## config.mk

```make
export PLATFORM = asap7
export DESIGN_NAME = mem_access_unit
export DESIGN_NICKNAME = d
export VERILOG_FILES = /design/src/rtl/mem_access_unit.sv
export SDC_FILE = /design/constraint.sdc
export NUM_CORES = 1
export LEC_CHECK = 0
export ABC_CLOCK_PERIOD_IN_PS = 390
export BUFFER_PORTS_ARGS = -buffer_cell BUFx2_ASAP7_75t_R
export CAP_MARGIN = 20
export CORE_MARGIN = 1.5
export CORE_UTILIZATION = 56
export CORNER = TC
export DETAILED_ROUTE_END_ITERATION = 10
export PLACE_DENSITY_LB_ADDON = 0.1
export SYNTH_ARGS = -nofsm -noshare
export SYNTH_HDL_FRONTEND = slang
export SYNTH_SLANG_ARGS = --single-unit
```

## constraint.sdc

```tcl
# times in ps, capacitances in fF
create_clock -name clk -period 390 [get_ports clk]
set_input_delay 19.5 -clock clk [delete_from_list [all_inputs] [get_ports clk]]
set_output_delay 19.5 -clock clk [all_outputs]
set_load 0.5 [all_outputs]
```

## src/rtl/mem_access_unit.sv

```systemverilog
// Memory stage: issues one aligned load/store at a time, stalls upstream until mem_ready_i, writes back once.
// Zero-wait accesses, ALU ops and misaligned ops complete in the issuing cycle; waited accesses hold the request in BUSY.
module mem_access_unit #(
  parameter int DATA_WIDTH             = 32,
  parameter int REGISTER_ADDRESS_WIDTH = 5
) (
  input  logic                              clk,
  input  logic                              rst,
  input  logic                              validE_i,
  input  logic [DATA_WIDTH-1:0]             ALUResultE_i,
  input  logic [DATA_WIDTH-1:0]             RD2E_i,
  input  logic                              ResultSrcE_i,
  input  logic                              MemWriteE_i,
  input  logic [1:0]                        SizeE_i,
  input  logic                              UnsignedE_i,
  input  logic                              regWriteE_i,
  input  logic [REGISTER_ADDRESS_WIDTH-1:0] AD3E_i,
  input  logic                              JALE_i,
  input  logic [DATA_WIDTH-1:0]             incPC5_i,
  output logic                              mem_req_o,
  output logic                              mem_we_o,
  output logic [DATA_WIDTH-1:0]             mem_addr_o,
  output logic [DATA_WIDTH-1:0]             mem_wdata_o,
  output logic [3:0]                        mem_be_o,
  input  logic                              mem_ready_i,
  input  logic [DATA_WIDTH-1:0]             mem_rdata_i,
  output logic                              stall_o,
  output logic [DATA_WIDTH-1:0]             ResultW_o,
  output logic                              regWriteW_o,
  output logic [REGISTER_ADDRESS_WIDTH-1:0] AD3W_o,
  output logic                              misalign_o
);

  localparam logic [0:0] IDLE = 1'b0;
  localparam logic [0:0] BUSY = 1'b1;

  logic [0:0]                        state;
  logic [DATA_WIDTH-1:0]             l_alu, l_wdata, l_link;
  logic [3:0]                        l_be;
  logic [1:0]                        l_size;
  logic                              l_we, l_uns, l_rw, l_jal, l_load;
  logic [REGISTER_ADDRESS_WIDTH-1:0] l_ad3;

  logic                              busy, op, is_load, misal, aligned_op;
  logic [DATA_WIDTH-1:0]             st_wdata, c_alu, c_link, load_val, wb_val;
  logic [3:0]                        st_be;
  logic [1:0]                        c_size;
  logic                              c_uns, c_rw, c_jal, c_load;
  logic [REGISTER_ADDRESS_WIDTH-1:0] c_ad3;

  function automatic logic [DATA_WIDTH-1:0] extract(input logic [DATA_WIDTH-1:0] rd,
                                                    input logic [1:0] off,
                                                    input logic [1:0] sz,
                                                    input logic uns);
    logic [7:0]  b;
    logic [15:0] h;
    b = rd[{off, 3'b000} +: 8];
    h = rd[{off[1], 4'b0000} +: 16];
    case (sz)
      2'b00:   extract = uns ? {{(DATA_WIDTH-8){1'b0}}, b} : {{(DATA_WIDTH-8){b[7]}}, b};
      2'b01:   extract = uns ? {{(DATA_WIDTH-16){1'b0}}, h} : {{(DATA_WIDTH-16){h[15]}}, h};
      default: extract = rd;
    endcase
  endfunction

  // A store flagged as a load too is treated purely as a store.
  assign busy       = (state == BUSY);
  assign op         = validE_i & (ResultSrcE_i | MemWriteE_i);
  assign is_load    = ResultSrcE_i & ~MemWriteE_i;
  assign misal      = op & (((SizeE_i == 2'b01) & ALUResultE_i[0]) |
                            (SizeE_i[1] & (ALUResultE_i[1:0] != 2'b00)));
  assign aligned_op = op & ~misal;
  assign mem_req_o  = ~rst & (busy | aligned_op);
  assign stall_o    = mem_req_o & ~mem_ready_i;

  always_comb begin
    case (SizeE_i)
      2'b00: begin
        st_wdata = {(DATA_WIDTH/8){RD2E_i[7:0]}};
        st_be    = 4'b0001 << ALUResultE_i[1:0];
      end
      2'b01: begin
        st_wdata = {(DATA_WIDTH/16){RD2E_i[15:0]}};
        st_be    = 4'b0011 << ALUResultE_i[1:0];
      end
      default: begin
        st_wdata = RD2E_i;
        st_be    = 4'b1111;
      end
    endcase
  end

  always_comb begin
    mem_we_o    = 1'b0;
    mem_addr_o  = '0;
    mem_wdata_o = '0;
    mem_be_o    = 4'b0000;
    if (!rst) begin
      if (busy) begin
        mem_we_o    = l_we;
        mem_addr_o  = {l_alu[DATA_WIDTH-1:2], 2'b00};
        mem_wdata_o = l_wdata;
        mem_be_o    = l_be;
      end else if (aligned_op) begin
        mem_we_o    = MemWriteE_i;
        mem_addr_o  = {ALUResultE_i[DATA_WIDTH-1:2], 2'b00};
        mem_wdata_o = st_wdata;
        mem_be_o    = st_be;
      end
    end
  end

  // Completion uses the latched context in BUSY, the live inputs otherwise.
  assign c_alu    = busy ? l_alu  : ALUResultE_i;
  assign c_link   = busy ? l_link : incPC5_i;
  assign c_size   = busy ? l_size : SizeE_i;
  assign c_uns    = busy ? l_uns  : UnsignedE_i;
  assign c_rw     = busy ? l_rw   : regWriteE_i;
  assign c_jal    = busy ? l_jal  : JALE_i;
  assign c_load   = busy ? l_load : (op & is_load);
  assign c_ad3    = busy ? l_ad3  : AD3E_i;
  assign load_val = extract(mem_rdata_i, c_alu[1:0], c_size, c_uns);
  assign wb_val   = c_jal ? c_link : (c_load ? load_val : c_alu);

  always_ff @(posedge clk) begin
    if (rst) begin
      state   <= IDLE;
      l_alu   <= '0;
      l_wdata <= '0;
      l_link  <= '0;
      l_be    <= 4'b0000;
      l_size  <= 2'b00;
      l_we    <= 1'b0;
      l_uns   <= 1'b0;
      l_rw    <= 1'b0;
      l_jal   <= 1'b0;
      l_load  <= 1'b0;
      l_ad3   <= '0;
    end else if (!busy) begin
      if (aligned_op && !mem_ready_i) begin
        state   <= BUSY;
        l_alu   <= ALUResultE_i;
        l_wdata <= st_wdata;
        l_link  <= incPC5_i;
        l_be    <= st_be;
        l_size  <= SizeE_i;
        l_we    <= MemWriteE_i;
        l_uns   <= UnsignedE_i;
        l_rw    <= regWriteE_i;
        l_jal   <= JALE_i;
        l_load  <= is_load;
        l_ad3   <= AD3E_i;
      end
    end else if (mem_ready_i) begin
      state <= IDLE;
    end
  end

  // Write-back: one update per completed instruction; stalls and bubbles load regWriteW_o=0.
  always_ff @(posedge clk) begin
    if (rst) begin
      ResultW_o   <= '0;
      AD3W_o      <= '0;
      regWriteW_o <= 1'b0;
      misalign_o  <= 1'b0;
    end else if (!stall_o && (busy || validE_i)) begin
      ResultW_o   <= wb_val;
      AD3W_o      <= c_ad3;
      regWriteW_o <= c_rw & ~(~busy & misal);
      misalign_o  <= ~busy & misal;
    end else begin
      regWriteW_o <= 1'b0;
      misalign_o  <= 1'b0;
    end
  end

endmodule

```

==> flow_metrics.py, run 1 <==
metrics = {
    "synth": {
        "synth_commonest_cells": "NAND2x1, DFFHQNx1, OA211x2",
        "avgSynthCellArea_sq_um": 0.123,
        "ys_ff_latch": 152,
        "yosysWarningCount": 1,
        "netlist_area_sq_um": 148,
        "synth_most_common_cell": "NAND2x1",
        "synth.largest_area_cell": "DFFHQNx1",
        "synthTopCellsByArea": "DFFHQNx1, NAND2x1, OA211x2",
        "synth-async-reset-ratio_pct": 0,
        "ys.flop_type": "DFFHQNx1",
        "ys_seq_area_share_pct": 29.9,
        "ys_types": 31,
        "syn_inst": 1209,
        "synth_top_area_share_pct": 29.9,
    },
    "timing": {
        "drv_slew": 0,
        "setup_viol": 0,
        "fin_crit_sh_pct": 97.0,
        "fin_setup_tns_ps": 0,
        "fin_crit_ps": 378,
        "rsz0062_at_grt": "no",
        "fin_worst_skew_ps": 6.26,
        "hold_viol": 0,
        "setup_ws_ps": 11.8,
        "max_freq_mhz": 2640,
        "relSlewSlack_pct": 47.1,
        "tightest_slew_ps": 169,
        "hold_ws_ps": 2.70,
    },
    "floorplan": {
        "rows": 59,
        "start_util_pct": 57.2,
        "fp.dieArea_sq_um": 371,
        "die_y_microns": 19.3,
        "boundaryPins": 254,
        "core_area_sq_um": 259,
        "die_w_microns": 19.3,
    },
    "worst_setup_path": {
        "r2r-start": "busy",
        "cp.arrival_ps": 359,
        "start_kind": "flop",
        "timing.rr.end": "ResultW_o[26]",
        "cp_slowest_cell": "DFFHQNx3",
        "path_depth": 6,
        "r2r_cells": 7,
        "cp_top_family": "buffers and inverters",
        "slowest_delay_ps": 78,
        "crit_path_cell_trace": "BUFx6f > BUFx6f > NAND2x1 > OAI22x1 > AND2x2 > BUFx2",
        "rrSetupSlack_ps": 25,
        "path_class": "reg -> out",
        "critPathBufInv": 3,
        "endpoint_kind": "output pin",
        "required_ps": 371,
        "crit_fanout": 36,
        "cp_common_cell": "BUFx6f",
        "crit_start": "busy",
    },
    "power_and_ir_drop": {
        "vdd_drop_max_mv": 3.62,
        "leakage_uw": 0.168,
        "power_uw": 1320,
        "power.density_nw_per_um2": 6980,
    },
    "finish": {
        "area_growth_pct": 27.5,
        "antenna_cells": 0,
        "design_area_sq_um": 189,
        "nNetsFinal": 1790,
        "drive_above_1_share_pct": 52.6,
    },
    "worst_hold_path": {
        "hp-start": "incPC5_i[1]",
        "whs_path_depth": 4,
        "min_to": "l_link[1]",
        "hold_class": "in -> reg",
    },
    "clock_tree": {
        "cts.sinks": 152,
        "ctsHtreeMaxLevel": 4,
        "clk_latency_ps": 86,
        "root_buffer": "BUFx4",
        "cts_buffers": 17,
        "path_clk_slew_ps": 19,
        "postCtsSetupBuffers": 0,
        "tritoncts": "done",
        "clockBufferDepth": 2,
    },
    "global_routing": {
        "grt_max_degree": 107,
        "grt_overflow_total": 0,
        "grt_pass1_wl_mm": 6.38,
        "grt_pass1_vias": 12339,
        "track_usage_pct": 13.3,
    },
    "detailed_routing": {
        "detail_route.first_pass.iterations": 4,
        "drtAntennaViolNets": 0,
        "avgRoutedWirePerCell_microns": 2.38,
        "num_vias": 13593,
        "drtIter0Drc": 305,
        "drcViolationCount": 0,
        "wirelength_mm": 4.22,
        "vias_per_cell": 7.65,
    },
    "place": {
        "numPortBuffers": 251,
        "dpl.hpwl_mm": 2.91,
        "dp_slack_ps": 41.4,
        "place.gp.congestion": 0.611,
        "dpl_cell_area_sq_um": 163,
    },
    "run_status": {
        "outcome": "completed",
    },
    "job": {
        "maxCapViolations": 0,
    },
}
==> logic make-up after synthesis <==
kind of cell	share of synthesized area, %
AND/OR/NAND/NOR	24.1
buffers and inverters	9.35
other	0.0295
flip-flops	29.9
AO/OA/AOI/OAI	36.6
==> per-stage QoR <==
| stage | instances | utilization (%) |
|---|---|---|
| 3_3_place_gp | 1487 | 63.0 |
| 6_report | 1777 | 73.0 |
| 4_1_cts | 1750 | 72.2 |
| 2_1_floorplan | 1210 | - |
| 5_1_grt | 1777 | 73.0 |
| 3_5_place_dp | 1487 | 63.0 |
==> flip-flops by register name, summed over array words and instances, names as in the netlist, 2 cells and up <==
register / count
l_be: 4
ResultW_o: 32
l_wdata: 32
l_size: 2
l_ad3: 5
l_alu: 32
l_link: 32
AD3W_o: 5
==> worst register-to-register path, stage delays in order (launching register included) <==
cell and delay [ps]:
DFFHQNx3 78, BUFx6f 38, NAND2x1 44, OA211x2 48
OA22x2 30, OAI21x1 38, AO221x1 53, AOI221x1 17
==> layout make-up <==
class	instances	area, sq um
Clock buffer	20	4.08
Clock inverter	12	2.68
Fill cell	1351	70.0
Inverter	85	3.81
Multi-Input combinational cell	848	90.0
Sequential cell	152	44.4
Tap cell	118	3.44
Tie cell	2	0.0875
Timing Repair Buffer	540	40.5
==> where the power goes <==
group | leakage [uW] | switching (uW) | internal (uW) | total [uW]
Clock | 0.00802 | 222 | 241 | 464
Combinational | 0.126 | 162 | 169 | 331
Sequential | 0.0340 | 23.2 | 501 | 525
==> routing by layer <==
layer	global-route usage (%)	up-vias	routed length, microns
M1	-	5156	-
M2	29.8	7221	1450
M3	26.7	1051	2050
M4	4.33	161	526
M5	3.76	2	190
M6	0	2	0
M7	0	-	1
==> worst max path at each step <==
| stage | to | slack, ps |
|---|---|---|
| 4_1_cts | mem_wdata_o[21] | 1 |
| 3_5_place_dp | ResultW_o[24] | 41 |
| 2_1_floorplan | mem_wdata_o[0] | 81 |
| 6_report | mem_addr_o[28] | 12 |
| 3_3_place_gp | ResultW_o[28] | 45 |
| 5_1_grt | mem_addr_o[15] | 6 |
==> placed cells by master, fill, tap and decap left out, drive strengths merged, types with 2 or more instances in the layout <==
master / count
BUF: 560
INV: 91
OR4: 2
AO221: 18
AOI221: 16
OAI21: 35
AO22: 10
NAND2: 191
AO32: 10
OR3: 45
OA211: 142
AO21: 43
NOR2: 37
TIELO: 2
AOI211: 33
AOI21: 25
DFFHQN: 152
AND2: 66
AND4: 2
OA21: 70
OR2: 17
AOI22: 2
OAI22: 36
AND3: 46
CKINVDC: 6
==> what timing repair did <==
| item | in CTS | in global routing |
|---|---|---|
| pin swaps | 0 | 0 |
| hold buffers | 231 | 27 |
| hold endpoints to repair | 132 | 27 |
| gates resized for setup | 1 | 12 |
| endpoints found under the setup margin | 20 | 56 |
(Power assumes the default switching activity.)
==> run 2, diff against run 1 <==
--- a/config.mk
+++ b/config.mk
@@ -13,6 +13,7 @@
 export CORNER = TC
 export DETAILED_ROUTE_END_ITERATION = 10
 export PLACE_DENSITY_LB_ADDON = 0.1
+export REMOVE_ABC_BUFFERS = 1
 export SYNTH_ARGS = -nofsm -noshare
 export SYNTH_HDL_FRONTEND = slang
 export SYNTH_SLANG_ARGS = --single-unit
==> run 2 against run 1 <==
Sequential share of layout area shrank 0.12 points. Critical path type unchanged. Largest power group unchanged. Combinational power is essentially flat. Critical path depth is the same. Largest cell class unchanged. Non-clock buffer count grew 6.
==> flow_metrics.py, run 2 (synthesized netlist as in run 1, its figures left out) <==
metrics = {
    "run_status": {
        "outcome": "completed",
    },
    "timing": {
        "relSlewSlack_pct": 43.1,
        "fin_worst_skew_ps": 9.33,
        "fin_setup_tns_ps": 0,
        "drv_slew": 0,
        "max_freq_mhz": 2590,
        "setup_viol": 0,
        "fin_crit_ps": 387,
        "setup_ws_ps": 3.49,
        "rsz0062_at_grt": "yes",
        "hold_viol": 0,
        "hold_ws_ps": 1.84,
        "fin_crit_sh_pct": 99.1,
        "tightest_slew_ps": 182,
    },
    "floorplan": {
        "die_y_microns": 19.3,
        "core_area_sq_um": 259,
        "die_w_microns": 19.3,
        "boundaryPins": 254,
        "fp.dieArea_sq_um": 371,
        "start_util_pct": 57.2,
        "rows": 59,
    },
    "clock_tree": {
        "tritoncts": "done",
        "cts.sinks": 152,
        "ctsHtreeMaxLevel": 4,
        "root_buffer": "BUFx4",
        "clk_latency_ps": 88,
        "clockBufferDepth": 2,
        "path_clk_slew_ps": 21,
        "cts_buffers": 17,
    },
    "detailed_routing": {
        "num_vias": 13700,
        "drtAntennaViolNets": 0,
        "wirelength_mm": 4.20,
        "drtIter0Drc": 325,
        "vias_per_cell": 7.68,
        "avgRoutedWirePerCell_microns": 2.36,
        "drcViolationCount": 0,
        "detail_route.first_pass.iterations": 4,
    },
    "power_and_ir_drop": {
        "vdd_drop_max_mv": 4.96,
        "leakage_uw": 0.169,
        "power.density_nw_per_um2": 7010,
        "power_uw": 1330,
    },
    "place": {
        "place_inst": 1485,
        "numPortBuffers": 251,
        "place.gp.congestion": 0.579,
        "dp_slack_ps": 28.7,
        "dpl.hpwl_mm": 2.72,
    },
    "global_routing": {
        "track_usage_pct": 13.0,
        "grt_pass1_wl_mm": 6.26,
        "grt_pass1_vias": 12236,
        "grt_overflow_total": 0,
        "grt_max_degree": 100,
    },
    "worst_setup_path": {
        "start_kind": "flop",
        "required_ps": 371,
        "path_class": "reg -> out",
        "endpoint_kind": "output pin",
        "cp.arrival_ps": 367,
        "crit_fanout": 39,
    },
    "finish": {
        "drive_above_1_share_pct": 52.7,
        "antenna_cells": 0,
        "stdcell_count": 1783,
        "nNetsFinal": 1796,
        "final_cell_mix": "BUFx2, NAND2x1, DFFHQNx1, OA211x2, INVx1",
        "area_growth_pct": 28.2,
        "layout.cells.most_common": "BUFx2",
    },
    "job": {
        "maxCapViolations": 0,
    },
    "worst_hold_path": {
        "hold_class": "in -> reg",
    },
}
-- run 2: cell count changes in the layout (fill, tap and decap cells not counted), sizes merged --
cell	previous run	this run
BUF	560	565
CKINVDC	6	7
-- run 2: final timing paths --
check	from	end	slack [ps]	cells past startpoint
worst min-delay path	RD2E_i[19]	l_wdata[19]	2	5
worst max-delay path	busy	mem_wdata_o[18]	3	6
worst max register to register	busy	l_ad3[0]	15	7
worst min register to register	AD3W_o[0]	AD3W_o[0]	58	1
-- run 2: layer usage --
layer  global-route usage, %  up-vias  wire, microns
M7                         0        -              0
M6                         0        0              0
M5                      3.84        0            182
M4                      4.26      160            513
M3                      26.0      989           2040
M2                      29.1     7383           1460
M1                         -     5168              -
-- run 2: critical path: stages, from the launching register on --
cell and delay [ps]:
DFFHQNx3 76, INVx5 23, OR3x1 43, BUFx10 34, OAI22x1 29, AND2x2 27, BUFx2 17
-- run 2: what timing repair did --
| action | in CTS | in global routing |
|---|---|---|
| setup endpoints to repair | 52 | 41 |
| setup buffers | 3 | 0 |
| resized for setup | 5 | 7 |
| endpoints found under the hold margin | 132 | 40 |
| hold buffers | 225 | 38 |
-- run 2: layout make-up --
type | instances | area (sq um)
timing repair buffer | 546 | 41.2
fill | 1354 | 69.0
clock inverter | 13 | 2.87
inverter | 85 | 3.82
tap | 118 | 3.44
multi-input combinational | 848 | 90.0
sequential | 152 | 44.4
tie | 2 | 0.0875
clock buffer | 19 | 4.24
-- run 2: through the flow --
step / area, sq um / util, %
2_1_floorplan: 138 / -
3_5_place_dp: 163 / 63.0
4_1_cts: 187 / 72.2
3_3_place_gp: 163 / 63.0
6_report: 190 / 73.4
5_1_grt: 190 / 73.4
-- run 2: power breakdown --
| part | leakage (uW) | total (uW) | internal, uW | switching (uW) |
|---|---|---|---|---|
| clock | 0.00827 | 476 | 253 | 222 |
| sequential | 0.0340 | 523 | 501 | 22.3 |
| combinational | 0.127 | 333 | 171 | 161 |
==> run 3, diff against run 2 <==
--- a/config.mk
+++ b/config.mk
@@ -9,7 +9,7 @@
 export BUFFER_PORTS_ARGS = -buffer_cell BUFx2_ASAP7_75t_R
 export CAP_MARGIN = 20
 export CORE_MARGIN = 1.5
-export CORE_UTILIZATION = 56
+export CORE_UTILIZATION = 50
 export CORNER = TC
 export DETAILED_ROUTE_END_ITERATION = 10
 export PLACE_DENSITY_LB_ADDON = 0.1
==> run 3 against run 2 <==
Via count is 1.5% lower. Largest cell class unchanged. Worst setup slack worse by 5.7 ps. Die area is 10% higher. The run now ends with negative setup slack unresolved. Highest routed layer unchanged. Global-route usage shrank 0.62 points. Routed wire length increased by 2.6%. Cell count is 2.0% higher. Cell area increased by 0.94%. Maximum frequency fell by 1.5%.
==> flow_metrics.py, run 3 (synthesized netlist as in run 1, its figures left out) <==
metrics = {
    "timing": {
        "hold_viol": 0,
        "setup_ws_ps": -2.20,
        "fin_setup_tns_ps": -3.37,
        "relSlewSlack_pct": 50.1,
        "max_freq_mhz": 2550,
        "setup_viol": 2,
        "drv_slew": 0,
        "hold_ws_ps": 3.55,
        "tightest_slew_ps": 160,
        "fin_crit_sh_pct": 101,
        "rsz0062_at_grt": "yes",
        "fin_worst_skew_ps": 5.49,
        "fin_crit_ps": 392,
    },
    "place": {
        "place.gp.congestion": 0.593,
        "dpl.hpwl_mm": 2.89,
        "numPortBuffers": 251,
    },
    "worst_setup_path": {
        "rrSetupSlack_ps": 13,
        "required_ps": 371,
        "start_kind": "flop",
        "crit_fanout": 57,
        "cp.arrival_ps": 373,
        "endpoint_kind": "output pin",
        "path_class": "reg -> out",
    },
    "floorplan": {
        "die_w_microns": 20.2,
        "die_y_microns": 20.2,
        "start_util_pct": 50.7,
        "fp.dieArea_sq_um": 409,
        "boundaryPins": 254,
        "core_area_sq_um": 292,
        "rows": 63,
    },
    "clock_tree": {
        "root_buffer": "BUFx4",
        "ctsHtreeMaxLevel": 4,
        "cts.sinks": 152,
        "cts_buffers": 17,
        "path_clk_slew_ps": 15,
        "tritoncts": "done",
        "clk_latency_ps": 87,
        "clockBufferDepth": 2,
    },
    "power_and_ir_drop": {
        "vdd_drop_max_mv": 3.93,
        "leakage_uw": 0.176,
        "power.density_nw_per_um2": 7050,
    },
    "global_routing": {
        "track_usage_pct": 12.3,
        "grt_pass1_vias": 12315,
        "grt_overflow_total": 0,
        "grt_max_degree": 74,
        "grt_pass1_wl_mm": 6.45,
    },
    "finish": {
        "antenna_cells": 0,
        "nNetsFinal": 1823,
        "area_growth_pct": 29.4,
        "drive_above_1_share_pct": 53.5,
        "final.fill_count": 1575,
        "layout.cells.most_common": "BUFx2",
        "final_cell_mix": "BUFx2, NAND2x1, DFFHQNx1, OA211x2, INVx1",
    },
    "detailed_routing": {
        "drcViolationCount": 0,
        "wirelength_mm": 4.31,
        "avgRoutedWirePerCell_microns": 2.37,
        "drtAntennaViolNets": 0,
        "drtIter0Drc": 326,
        "num_vias": 13496,
        "detail_route.first_pass.iterations": 4,
        "vias_per_cell": 7.42,
    },
    "job": {
        "maxCapViolations": 0,
    },
    "run_status": {
        "violations": "negative setup slack",
        "outcome": "finished, violations left",
    },
    "worst_hold_path": {
        "hold_class": "in -> reg",
    },
}
run 3: layout make-up:
| class | instances | area, sq um | share of cell area (%) |
|---|---|---|---|
| inverter | 85 | 3.85 | 2.01 |
| tie | 2 | 0.0875 | 0.0456 |
| clock inverter | 2 | 0.146 | 0.0760 |
| multi-input combinational | 848 | 90.0 | 46.9 |
| tap | 126 | 3.67 | 1.92 |
| clock buffer | 30 | 5.74 | 3.00 |
| sequential | 152 | 44.4 | 23.1 |
| timing repair buffer | 573 | 43.9 | 22.9 |
run 3: where the power goes:
part	leakage (uW)	switching, uW	total, uW	internal, uW
clock	0.00863	186	489	302
sequential	0.0340	22.2	525	503
combinational	0.133	163	339	175
run 3: critical path, cell delays in order, from the launching register on:
cell and delay, ps:
DFFHQNx3 79, BUFx6f 40, BUFx12f 47, OR2x2 34
AOI211x1 20, BUFx2 27
run 3: path summary, 6_finish.rpt:
kind | startpoint | to | depth (start not counted)
worst max register to register | busy | l_link[24] | 8
worst min register to register | AD3W_o[2] | AD3W_o[2] | 1
worst max-delay path | busy | mem_addr_o[9] | 5
worst min-delay path | RD2E_i[19] | l_wdata[19] | 5
run 3: metrics by stage:
step	setup WS (ps)	cell area (sq um)	utilization (%)	instances	total power, uW
detailed placement	25.0	165	56.4	1503	827
global placement	28.4	165	56.4	1503	826
finish	-2.20	192	65.6	1818	1350
CTS	0.380	190	65.0	1797	1350
floorplan	-1170	138	-	1087	739
global route	-12.6	192	65.6	1818	1380
run 3: layer usage:
layer  vias to the layer above  track usage, %  share of wire, %  wire length, microns
M7                           -               0                 0                     0
M2                        7219            28.4                38                  1640
M6                           0               0                 0                     0
M5                           0            3.28               3.9                   168
M4                         143            4.74                12                   522
M3                         912            23.7                46                  1980
M1                        5222               -                 -                     -
run 3: timing repair:
action,4_1_cts,5_1_grt
hold buffers,262,17
setup buffers,0,3
pin swaps,0,2
gates resized for setup,7,12
endpoints found under the setup margin,39,58
endpoints found under the hold margin,143,17
cloned,0,1
